### config.mk
export PLATFORM = asap7
export DESIGN_NAME = encode_4to2_flat
export DESIGN_NICKNAME = d
export VERILOG_FILES = /design/src/rtl/encode_4to2_if.sv /design/src/rtl/encode_4to2.sv /design/src/flat_wrapper.sv
export SDC_FILE = /design/constraint.sdc
export NUM_CORES = 1
export LEC_CHECK = 0
export ABC_CLOCK_PERIOD_IN_PS = 90
export BUFFER_PORTS_ARGS = -buffer_cell BUFx2_ASAP7_75t_R
export CORE_AREA = 2 2 6.1 6.3
export CORNER = BC
export CTS_CLUSTER_DIAMETER = 25
export DETAILED_ROUTE_END_ITERATION = 10
export DIE_AREA = 0 0 8.1 8.3
export PLACE_DENSITY_LB_ADDON = 0.1
export SLEW_MARGIN = 15
export SYNTH_ARGS = -nofsm -noshare
export SYNTH_HDL_FRONTEND = slang
export SYNTH_SLANG_ARGS = --single-unit
### constraint.sdc
# times in ps, capacitances in fF
create_clock -name clk -period 90 [get_ports clk]
set_input_delay 9 -clock clk [delete_from_list [all_inputs] [get_ports clk]]
set_output_delay 9 -clock clk [all_outputs]
set_load 2 [all_outputs]
### src/rtl/encode_4to2_if.sv
// ---------------------------------------------------------------------------
// encode_4to2_if
//   Request/result bundle for the encode_4to2 priority encoder.
//   Signals:
//     en            sample enable (driven by master)
//     d0..d3        request lines, index 0..3 (driven by master)
//     a1, a0        encoded index MSB/LSB (driven by slave)
//     valid         at least one request line was high (driven by slave)
//     err           more than one request line was high (driven by slave),
//                   present only when ENCODE_MULTIHOT_ERR_EN is defined
//   Modports: master (request source), slave (the encoder).
// ---------------------------------------------------------------------------
interface encode_4to2_if;
   logic en;
   logic d0;
   logic d1;
   logic d2;
   logic d3;
   logic a1;
   logic a0;
   logic valid;
`ifdef ENCODE_MULTIHOT_ERR_EN
   logic err;
`endif

   modport master (
      output en, d0, d1, d2, d3,
      input  a1, a0, valid
`ifdef ENCODE_MULTIHOT_ERR_EN
      , err
`endif
   );

   modport slave (
      input  en, d0, d1, d2, d3,
      output a1, a0, valid
`ifdef ENCODE_MULTIHOT_ERR_EN
      , err
`endif
   );
endinterface

### src/rtl/encode_4to2.sv
// ---------------------------------------------------------------------------
// encode_4to2
//   4-to-2 priority encoder with optional output register.
//   Parameters:
//     HIGH_PRI  1: d3 wins on multi-hot input; 0: d0 wins
//     REG_OUT   1: outputs captured on rising clk when en=1 (1-cycle latency)
//               0: outputs follow inputs combinationally, en ignored
//   Ports:
//     clk       system clock, rising-edge active
//     rst_n     asynchronous active-low reset, clears a1/a0/valid(/err)
//     bus       encode_4to2_if.slave: en, d0..d3 in; a1, a0, valid out
//   Optional feature, macro ENCODE_MULTIHOT_ERR_EN:
//     adds bus.err, high when more than one request line is high, with the
//     same timing and reset value as valid. Encoding still follows HIGH_PRI.
// ---------------------------------------------------------------------------
module encode_4to2 #(
   parameter bit HIGH_PRI = 1'b1,
   parameter bit REG_OUT  = 1'b1
) (
   input  logic         clk,
   input  logic         rst_n,
   encode_4to2_if.slave bus
);

   logic [3:0] req;
   logic [1:0] idx_c;
   logic       valid_c;

   assign req = {bus.d3, bus.d2, bus.d1, bus.d0};

   always_comb begin
      idx_c = '0;
      if (HIGH_PRI) begin
         if (req[3])      idx_c = 2'd3;
         else if (req[2]) idx_c = 2'd2;
         else if (req[1]) idx_c = 2'd1;
         else             idx_c = 2'd0;
      end else begin
         if (req[0])      idx_c = 2'd0;
         else if (req[1]) idx_c = 2'd1;
         else if (req[2]) idx_c = 2'd2;
         else if (req[3]) idx_c = 2'd3;
         else             idx_c = 2'd0;
      end
   end

   assign valid_c = |req;

`ifdef ENCODE_MULTIHOT_ERR_EN
   logic err_c;
   // Clearing the lowest set bit leaves something only if two or more were set.
   assign err_c = |(req & (req - 4'd1));
`endif

   generate
      if (REG_OUT) begin : g_reg
         logic [1:0] idx_q;
         logic       valid_q;
`ifdef ENCODE_MULTIHOT_ERR_EN
         logic       err_q;
`endif

         always_ff @(posedge clk or negedge rst_n) begin
            if (!rst_n) begin
               idx_q   <= '0;
               valid_q <= 1'b0;
`ifdef ENCODE_MULTIHOT_ERR_EN
               err_q   <= 1'b0;
`endif
            end else if (bus.en) begin
               idx_q   <= idx_c;
               valid_q <= valid_c;
`ifdef ENCODE_MULTIHOT_ERR_EN
               err_q   <= err_c;
`endif
            end
         end

         assign bus.a1    = idx_q[1];
         assign bus.a0    = idx_q[0];
         assign bus.valid = valid_q;
`ifdef ENCODE_MULTIHOT_ERR_EN
         assign bus.err   = err_q;
`endif
      end else begin : g_comb
         // Reset still gates the combinational path so outputs read 0 in reset.
         assign bus.a1    = rst_n & idx_c[1];
         assign bus.a0    = rst_n & idx_c[0];
         assign bus.valid = rst_n & valid_c;
`ifdef ENCODE_MULTIHOT_ERR_EN
         assign bus.err   = rst_n & err_c;
`endif
      end
   endgenerate

endmodule

### src/flat_wrapper.sv
// flat-port wrapper written by rule: the top's interface ports become plain ports
module encode_4to2_flat 
#(
   parameter bit HIGH_PRI = 1'b1,
   parameter bit REG_OUT  = 1'b1
)
  (clk, rst_n, bus_en, bus_d0, bus_d1, bus_d2, bus_d3, bus_a1, bus_a0, bus_valid);
  encode_4to2_if bus_i ();
  input  logic clk;
  input  logic rst_n;
  input wire logic [$bits(bus_i.en)-1:0] bus_en;
  input wire logic [$bits(bus_i.d0)-1:0] bus_d0;
  input wire logic [$bits(bus_i.d1)-1:0] bus_d1;
  input wire logic [$bits(bus_i.d2)-1:0] bus_d2;
  input wire logic [$bits(bus_i.d3)-1:0] bus_d3;
  output wire logic [$bits(bus_i.a1)-1:0] bus_a1;
  output wire logic [$bits(bus_i.a0)-1:0] bus_a0;
  output wire logic [$bits(bus_i.valid)-1:0] bus_valid;
  assign bus_i.en = bus_en;
  assign bus_i.d0 = bus_d0;
  assign bus_i.d1 = bus_d1;
  assign bus_i.d2 = bus_d2;
  assign bus_i.d3 = bus_d3;
  assign bus_a1 = bus_i.a1;
  assign bus_a0 = bus_i.a0;
  assign bus_valid = bus_i.valid;
  encode_4to2 #(.HIGH_PRI(HIGH_PRI), .REG_OUT(REG_OUT)) u_core (.clk(clk), .rst_n(rst_n), .bus(bus_i));
endmodule
# Word level (Yosys, flattened, before mapping)
# Cells that the tools add are included.
[word_totals]
reg_bits = 3
elab_cells = 6
in_bits = 7
output_inout_bits = 3
[op_classes]
mux = 3
n_reduce_logical = 1
[op_table]
columns = ["operator", "count"]
rows = [
  ["$mux 2", 2],
  ["$reduce_or 4->1", 1],
  ["$mux 1", 1],
]

# Logic depth before layout (Yosys ltp)
# Gate-level depths: netlist (run 1).
[logic_depth]
ltp_word = 3
ltp_mapped = 3
depth_no_buf = 3

# Least setup slack after synthesis (run 1)
# Ideal clock, no wire load.
[synth_path]
path_type = "reg2reg"
startpoint = "register u_core.bus.valid (netlist name)"
endpoint = "register u_core.g_reg.valid_q, in the netlist u_core.bus.valid"
period_less_slack_ps = 81.0
path_buffers = 0
path_slack_ps = 9.0
setup_ps = 14.7
required_time_ps = 75.3
path_stages_with_launch = 3
t_arrival_ps = 66.3
cell_sequence = "DFFASRHQNx1 INVx1 OA21x2"
[synth_lines]
columns = ["item", "line_no", "rtl"]
rows = [
  ["end signal: assignment", "encode_4to2.sv:72", "valid_q <= valid_c;"],
  ["end: declaration", "encode_4to2.sv:58", "logic valid_q;"],
]

# Final worst setup path (run 1)
[layout_path]
startpoint = "register u_core.g_reg.idx_q[0]"
endpoint = "output port bus_a0"
[layout_lines]
columns = ["item", "line_no", "rtl"]
rows = [
  ["start: declaration", "encode_4to2.sv:57", "logic [1:0] idx_q;"],
  ["start signal: assignment", "encode_4to2.sv:71", "idx_q <= idx_c;"],
  ["end: declaration", "flat_wrapper.sv:17", "output wire logic [$bits(bus_i.a0)-1:0] bus_a0;"],
]
# No word-level cell between the ends.

==> results.py, run 1 <==
metrics = {
    "cells_and_area": {
        "final_area_sq_um": 4.62,
        "multi_input_area_sq_um": 0.642,
        "layout.nets": 46,
        "num_antenna_cells": 0,
        "seqCellArea_sq_um": 1.14,
        "drive_above_1_share_pct": 63.2,
        "area_growth_pct": 119,
        "mostFrequentLayoutCells": "BUFx2, BUFx3, INVx1",
        "final_common_cell": "BUFx2",
        "final_util_pct": 28.6,
        "fillers": 88,
    },
    "placement": {
        "portBuffers": 9,
        "placed_area_sq_um": 3.73,
        "dp.final_hpwl_microns": 53.7,
        "gp_congestion": 0.487,
        "place_ws_ps": 6.76,
    },
    "clock_tree": {
        "cts_made_buffers": 3,
        "cts_max_level": 1,
        "clockBufferDepth": 2,
        "clock_latency_ps": 25,
        "cts_tree": "done",
        "clkTransAtPathRegs_ps": 7,
        "cts_sinks": 3,
        "cts_root_buffer": "BUFx2",
    },
    "die": {
        "die-area_sq_um": 67.2,
        "die_h_microns": 8.30,
        "io_pins": 10,
        "fp.coreArea_sq_um": 16.2,
        "core.rowCount": 15,
        "die_w_microns": 8.10,
        "initial_core_util_pct": 13.1,
    },
    "flow_run": {
        "maxCapViolations": 0,
    },
    "setup_path": {
        "crit_fanout": 2,
        "crit_required_ps": 81,
        "cpLargestDelayFamily": "flip-flops",
        "crit_chain": "INVx1, BUFx3",
        "max_stage_delay_ps": 41,
        "worstSetupPathType": "register to primary output",
        "crit_buf_inv": 2,
        "arrival_ps": 90,
        "worstSetupStartpointType": "register",
        "crit_path_end_kind": "primary output",
        "crit_slowest_cell": "DFFASRHQNx1",
    },
    "sta": {
        "setup_viol": 3,
        "slew_violations": 0,
        "fin_ws_ps": -8.78,
        "rsz0062_at_grt": "yes",
        "fin_crit_sh_pct": 110,
        "worst_pin_slew_ps": 19.7,
        "tns_ps": -22.7,
        "period_minus_slack_ps": 98.8,
        "fin_worst_skew_ps": 0,
        "hold_viol": 0,
        "max_freq_mhz": 10100,
        "slew-limit-headroom_pct": 93.8,
    },
    "detailed_routing": {
        "route.detailed.drc": 0,
        "wl_m2_microns": 20,
        "wl_per_cell_microns": 0.882,
        "dr_wl_m3_microns": 20,
        "drt-initial-drc-count": 3,
        "routed_wirelength_microns": 60,
        "via_count": 217,
        "route.m4.wl_microns": 9,
        "via_per_inst": 3.19,
        "drt_first_pass_iters": 2,
        "ant_nets": 0,
    },
    "synth": {
        "synth_top_area_cell": "DFFASRHQNx1",
        "synth_cell_types": 9,
        "synth_area_per_cell_sq_um": 0.132,
        "syn_area_sq_um": 2.11,
        "ys_warn_count": 1,
        "synthCells": 16,
        "yosys_register_bits": 3,
        "synth_top_area_share_pct": 53.8,
        "synth_area_leaders": "DFFASRHQNx1, INVx1, OA21x2",
        "yosysSeqAreaShare_pct": 53.8,
    },
    "global_routing": {
        "grt_max_degree": 5,
        "gr-total-overflow": 0,
        "grt_pass1_vias": 263,
        "grtUsageTotal_pct": 1.41,
        "grt_pass1_wl_microns": 107,
    },
    "outcome": {
        "violations": "setup timing",
        "status": "finished, violations left",
    },
    "min_path": {
        "hp-class": "input pin to register",
    },
    "pwr": {
        "ir_worst_vdd_uv": 4660,
        "powerDensity_nw_per_um2": 37000,
        "leakagePower_nw": 2.26,
    },
}
cell usage after synthesis:
cell type    count
DFFASRHQNx1      3
INVx1            5
AOI21x1          1
OA21x2           2
TIEHIx1          1
OA211x2          1
INVx3            1
OR5x1            1
OR3x1            1
sequential cells by signal (all words and copies together), names as in the netlist:
name / flops
u_core.bus.valid: 1
u_core.g_reg.idx_q: 2
power by group:
part           leakage, nW  switching, mW  total, mW  internal, mW
logic                 1.71         0.0152     0.0364        0.0212
registers            0.380        0.00151     0.0501        0.0486
clock network        0.174         0.0267     0.0846        0.0579
worst register-to-register path, stage delays in order, from the launching register on:
cell         delay [ps]
DFFASRHQNx1          37
INVx1                10
BUFx3                13
OA21x2               15
cells by family after synthesis:
kind of cell / after synthesis / share of synthesized area, %
AND/OR/NAND/NOR: 2 / 9.66
flip-flops: 3 / 53.8
AO/OA/AOI/OAI: 4 / 20.7
buffers and inverters: 6 / 13.8
other: 1 / 2.07
per-layer routing:
| layer | up-vias | global-route usage, % | share of wire (%) |
|---|---|---|---|
| M7 | - | 0 | 0 |
| M6 | 0 | 0 | 0 |
| M5 | 0 | 2.36 | 15 |
| M4 | 9 | 0.840 | 15 |
| M3 | 17 | 1.95 | 33 |
| M2 | 101 | 2.12 | 33 |
| M1 | 90 | - | - |
final cells by class:
class,count,share of cell area (%)
Tie cell,3,2.84
Clock buffer,4,6.31
Timing Repair Buffer,16,27.1
Inverter,6,6.31
Sequential cell,3,24.6
Multi-Input combinational cell,6,13.9
Tap cell,30,18.9
path summary, 6_finish.rpt:
| kind | depth (start not counted) | start | to | slack (ps) |
|---|---|---|---|---|
| worst min-delay path | 3 | bus_d2 | u_core.g_reg.idx_q[0]$_DFFE_PN0P_ | 9 |
| worst max register to register | 3 | u_core.g_reg.idx_q[1]$_DFFE_PN0P_ | u_core.g_reg.idx_q[1]$_DFFE_PN0P_ | 1 |
| min in group asynchronous | 4 | rst_n | u_core.g_reg.idx_q[1]$_DFFE_PN0P_ | 10 |
| worst min register to register | 2 | u_core.g_reg.idx_q[0]$_DFFE_PN0P_ | u_core.g_reg.idx_q[0]$_DFFE_PN0P_ | 50 |
| max in group asynchronous | 4 | rst_n | u_core.bus.valid$_DFFE_PN0P_ | 68 |
| worst max-delay path | 2 | u_core.g_reg.idx_q[0]$_DFFE_PN0P_ | bus_a0 | -9 |
through the flow:
stage | power [mW] | hold WS, ps | instances
floorplan | 0.0631 | -7.90 | 18
global placement | 0.0770 | 4.02 | 57
detailed placement | 0.0772 | 3.89 | 57
CTS | 0.173 | 8.72 | 68
global route | 0.178 | 9.61 | 68
finish | 0.171 | 8.94 | 68
repair_timing:
item                                   4_1_cts  5_1_grt
setup buffers                                3        0
hold buffers                                 4        0
pin swaps                                    0        0
gates resized for setup                      3        0
endpoints found under the hold margin        4        0
setup endpoints to repair                    3        5
gates cloned                                 0        0
Note: power is estimated with default switching activity, not from simulation.
==> inputs of run 2 (changes only) <==
--- a/config.mk
+++ b/config.mk
@@ -12,7 +12,9 @@
 export CTS_CLUSTER_DIAMETER = 25
 export DETAILED_ROUTE_END_ITERATION = 10
 export DIE_AREA = 0 0 8.1 8.3
+export GPL_TIMING_DRIVEN = 0
 export PLACE_DENSITY_LB_ADDON = 0.1
+export SKIP_CTS_REPAIR_TIMING = 1
 export SLEW_MARGIN = 15
 export SYNTH_ARGS = -nofsm -noshare
 export SYNTH_HDL_FRONTEND = slang
==> results.py, run 2 (synthesis results as in run 1) <==
metrics = {
    "setup_path": {
        "crit_fanout": 2,
        "crit_slowest_cell": "DFFASRHQNx1",
        "crit_path_end_kind": "primary output",
        "crit_buf_inv": 2,
        "cpLargestDelayFamily": "flip-flops",
        "worstSetupStartpointType": "register",
        "worstSetupPathType": "register to primary output",
        "crit_required_ps": 81,
        "crit_chain": "INVx1, BUFx3",
        "arrival_ps": 90,
        "max_stage_delay_ps": 42,
    },
    "pwr": {
        "powerDensity_nw_per_um2": 37300,
        "leakagePower_nw": 2.22,
        "p_total_mw": 0.170,
        "ir_worst_vdd_uv": 4650,
    },
    "global_routing": {
        "grt_pass1_wl_microns": 92,
        "grt_pass1_vias": 201,
        "grtUsagem2_pct": 1.92,
        "gr-total-overflow": 0,
        "grt_busiest_layer": "M2",
        "grt_max_degree": 5,
        "grt_util_m4_pct": 1.14,
        "grt_use_m3_pct": 1.67,
        "grtUsageTotal_pct": 1.25,
    },
    "detailed_routing": {
        "via_per_inst": 3.22,
        "routed_wirelength_microns": 60,
        "via_count": 216,
        "route.detailed.drc": 0,
        "drt_first_pass_iters": 1,
        "drt-initial-drc-count": 0,
        "wl_per_cell_microns": 0.896,
        "ant_nets": 0,
    },
    "clock_tree": {
        "cts_root_buffer": "BUFx2",
        "cts_tree": "done",
        "clkTransAtPathRegs_ps": 7,
        "cts_max_level": 1,
        "cts_made_buffers": 3,
        "clockBufferDepth": 2,
        "clock_latency_ps": 25,
        "cts_sinks": 3,
    },
    "min_path": {
        "hp-class": "input pin to register",
    },
    "cells_and_area": {
        "final_util_pct": 28.1,
        "drive_above_1_share_pct": 62.2,
        "final_cells": 67,
        "final_common_cell": "BUFx2",
        "largest_reg_flops": 2,
        "area_growth_pct": 115,
        "final_area_sq_um": 4.55,
        "num_antenna_cells": 0,
        "mostFrequentLayoutCells": "BUFx2, BUFx3, INVx1",
        "regMostFlops": "u_core.g_reg.idx_q",
        "layout.nets": 45,
    },
    "die": {
        "fp.coreArea_sq_um": 16.2,
        "core.rowCount": 15,
        "die_w_microns": 8.10,
        "die_h_microns": 8.30,
        "io_pins": 10,
        "die-area_sq_um": 67.2,
        "initial_core_util_pct": 13.1,
    },
    "sta": {
        "fin_ws_ps": -8.74,
        "period_minus_slack_ps": 98.7,
        "rsz0062_at_grt": "yes",
        "fin_worst_skew_ps": 0,
        "tns_ps": -21.5,
        "fin_crit_sh_pct": 110,
        "max_freq_mhz": 10100,
        "setup_viol": 3,
        "slew-limit-headroom_pct": 93.8,
        "hold_viol": 0,
        "whs_ps": 0.0406,
        "slew_violations": 0,
        "worst_pin_slew_ps": 19.9,
    },
    "flow_run": {
        "maxCapViolations": 0,
    },
    "placement": {
        "portBuffers": 9,
        "gp_congestion": 0.487,
        "placed_area_sq_um": 3.73,
        "dp.final_hpwl_microns": 52.2,
        "dpl.cell_count": 57,
        "place_ws_ps": 7.22,
    },
    "outcome": {
        "status": "finished, violations left",
        "violations": "setup timing",
    },
}
==> run 2: cell count changes in the layout (fill, tap and decap cells not counted), sizes merged <==
cell / before / now
BUF: 20 / 19
==> run 2: power by group <==
part | leakage (nW) | internal (mW) | switching, mW
Clock | 0.174 | 0.0579 | 0.0259
Sequential | 0.380 | 0.0486 | 0.00149
Combinational | 1.66 | 0.0205 | 0.0152
==> run 2: worst paths after layout <==
| check | slack, ps | from | depth (start not counted) | to |
|---|---|---|---|---|
| max | -9 | u_core.g_reg.idx_q[0]$_DFFE_PN0P_ | 2 | bus_a0 |
| min | 0.04 | bus_en | 3 | u_core.g_reg.idx_q[0]$_DFFE_PN0P_ |
| max reg2reg | 2 | u_core.bus.valid$_DFFE_PN0P_ | 3 | u_core.bus.valid$_DFFE_PN0P_ |
| min reg2reg | 50 | u_core.g_reg.idx_q[0]$_DFFE_PN0P_ | 2 | u_core.g_reg.idx_q[0]$_DFFE_PN0P_ |
| max in group asynchronous | 67 | rst_n | 4 | u_core.g_reg.idx_q[1]$_DFFE_PN0P_ |
| min in group asynchronous | 11 | rst_n | 4 | u_core.g_reg.idx_q[0]$_DFFE_PN0P_ |
==> run 2: area by class of cell <==
type                    count  area (sq um)
well taps                  30         0.875
tie cells                   3         0.131
repair buffers             15          1.18
clock buffers               4         0.292
fillers                    89          11.6
inverters                   6         0.292
multi-input cells           6         0.642
flip-flops and latches      3          1.14
==> run 2: worst reg2reg max path: cells and delay by family (launching register included) <==
family                 cells  stage delay [ps]
DFF                        1               37
AOI/OAI and AO/OA          1               15
buffers and inverters      2               23
==> run 2: routing by layer <==
metal  vias to the layer above  part of all wire [%]  routed length [microns]
M7                           -                     0                        0
M6                           0                     0                        0
M5                           0                    10                        6
M4                           8                    12                        7
M3                          14                    38                       23
M2                         106                    37                       22
M1                          88                     -                        -
==> inputs of run 3 (changes only) <==
--- a/config.mk
+++ b/config.mk
@@ -14,7 +14,6 @@
 export DIE_AREA = 0 0 8.1 8.3
 export GPL_TIMING_DRIVEN = 0
 export PLACE_DENSITY_LB_ADDON = 0.1
-export SKIP_CTS_REPAIR_TIMING = 1
 export SLEW_MARGIN = 15
 export SYNTH_ARGS = -nofsm -noshare
 export SYNTH_HDL_FRONTEND = slang
==> results.py, run 3 (synthesis results as in run 1) <==
metrics = {
    "cells_and_area": {
        "drive_above_1_share_pct": 63.2,
        "final_common_cell": "BUFx2",
        "mostFrequentLayoutCells": "BUFx2, BUFx3, INVx1",
        "layout.nets": 46,
        "largest_reg_flops": 2,
        "area_growth_pct": 119,
        "regMostFlops": "u_core.g_reg.idx_q",
        "num_antenna_cells": 0,
    },
    "setup_path": {
        "crit_buf_inv": 2,
        "crit_path_end_kind": "primary output",
        "worstSetupStartpointType": "register",
        "crit_chain": "INVx1, BUFx3",
        "worstSetupPathType": "register to primary output",
        "reg2reg_depth": 3,
        "max_stage_delay_ps": 41,
        "crit_required_ps": 81,
        "cp.depth": 2,
        "crit_fanout": 2,
        "cpLargestDelayFamily": "flip-flops",
        "crit_slowest_cell": "DFFASRHQNx1",
        "arrival_ps": 89,
    },
    "sta": {
        "setup_viol": 3,
        "worst_pin_slew_ps": 19.7,
        "slew-limit-headroom_pct": 93.8,
        "period_minus_slack_ps": 98.3,
        "hold_viol": 0,
        "fin_crit_sh_pct": 109,
        "max_freq_mhz": 10200,
        "fin_ws_ps": -8.30,
        "fin_worst_skew_ps": 0,
        "slew_violations": 0,
        "rsz0062_at_grt": "yes",
    },
    "clock_tree": {
        "clock_latency_ps": 25,
        "clockBufferDepth": 2,
        "cts_tree": "done",
        "cts_max_level": 1,
        "cts_root_buffer": "BUFx2",
        "clkTransAtPathRegs_ps": 7,
        "cts_sinks": 3,
        "cts_made_buffers": 3,
    },
    "detailed_routing": {
        "ant_nets": 0,
        "routed_wirelength_microns": 58,
        "wl_per_cell_microns": 0.853,
        "route.detailed.drc": 0,
        "drt_first_pass_iters": 2,
        "via_per_inst": 3.21,
        "via_count": 218,
        "drt-initial-drc-count": 4,
    },
    "outcome": {
        "status": "finished, violations left",
        "violations": "setup timing",
    },
    "die": {
        "fp.coreArea_sq_um": 16.2,
        "io_pins": 10,
        "die-area_sq_um": 67.2,
        "die_h_microns": 8.30,
        "initial_core_util_pct": 13.1,
        "die_w_microns": 8.10,
        "core.rowCount": 15,
    },
    "global_routing": {
        "grt_max_degree": 5,
        "grt_pass1_vias": 226,
        "gr-total-overflow": 0,
        "grtUsageTotal_pct": 1.34,
        "grt_pass1_wl_microns": 101,
    },
    "placement": {
        "dp.final_hpwl_microns": 52.2,
        "portBuffers": 9,
        "place_ws_ps": 7.22,
        "gp_congestion": 0.487,
    },
    "pwr": {
        "leakagePower_nw": 2.26,
        "ir_worst_vdd_uv": 4410,
        "p_total_mw": 0.170,
        "powerDensity_nw_per_um2": 36700,
    },
    "flow_run": {
        "maxCapViolations": 0,
    },
    "min_path": {
        "hp-class": "input pin to register",
        "whs_path_depth": 3,
    },
}
==> run 3: cell count changes in the layout (fill, tap and decap cells not counted), sizes merged <==
cell,previous run,this run
BUF,19,20
==> run 3: worst min-delay path: cells and delay by family <==
family	cells	cell delay, ps
compound gates	2	24
buf+inv	1	11
==> run 3: layer usage <==
| layer | wire length (microns) | part of all wire (%) | up-vias | global-route usage (%) |
|---|---|---|---|---|
| M7 | 0 | 0 | - | 0 |
| M6 | 0 | 0 | 0 | 0 |
| M5 | 4 | 6.9 | 0 | 1.74 |
| M4 | 8 | 14 | 4 | 1.08 |
| M3 | 24 | 41 | 12 | 1.76 |
| M2 | 21 | 36 | 112 | 2.28 |
| M1 | - | - | 90 | - |
==> run 3: timing repair <==
| action | 4_1_cts | 5_1_grt |
|---|---|---|
| gates cloned | 0 | 0 |
| setup endpoints to repair | 3 | 4 |
| setup buffers | 3 | 0 |
| pin swaps | 0 | 0 |
| hold buffers | 4 | 0 |
| gates resized for setup | 3 | 0 |
| hold endpoints to repair | 4 | 0 |
==> run 3: where the power goes <==
part           internal [mW]  total, mW  switching (mW)
sequential            0.0486     0.0501         0.00147
combinational         0.0212     0.0365          0.0153
clock                 0.0579     0.0831          0.0252
==> run 3: final timing paths <==
check                                                   from                                end  slack [ps]
setup / recovery           u_core.g_reg.idx_q[0]$_DFFE_PN0P_                             bus_a0          -8
hold / removal                                        bus_d2  u_core.g_reg.idx_q[0]$_DFFE_PN0P_           9
setup reg to reg           u_core.g_reg.idx_q[1]$_DFFE_PN0P_  u_core.g_reg.idx_q[1]$_DFFE_PN0P_           2
hold reg to reg            u_core.g_reg.idx_q[0]$_DFFE_PN0P_  u_core.g_reg.idx_q[0]$_DFFE_PN0P_          50
max in group asynchronous                              rst_n  u_core.g_reg.idx_q[1]$_DFFE_PN0P_          67
min in group asynchronous                              rst_n       u_core.bus.valid$_DFFE_PN0P_          11
==> run 3: area by class of cell <==
cell class / count / area (sq um)
well taps: 30 / 0.875
repair buffers: 16 / 1.25
clock buffers: 4 / 0.292
inverters: 6 / 0.292
fillers: 89 / 11.6
multi-input cells: 6 / 0.642
flip-flops and latches: 3 / 1.14
tie cells: 3 / 0.131
==> run 3: through the flow <==
stage	hold WS (ps)	TNS (ps)	cell area [sq um]	util [%]	cells
after global routing	9.93	-32.0	4.62	28.6	68
after CTS	8.90	-23.0	4.62	28.6	68
after detailed placement	4.28	0	3.73	23.1	57
final	9.21	-20.3	4.62	28.6	68
after global placement	4.02	0	3.73	23.1	57
after floorplan	-7.90	0	2.20	-	18
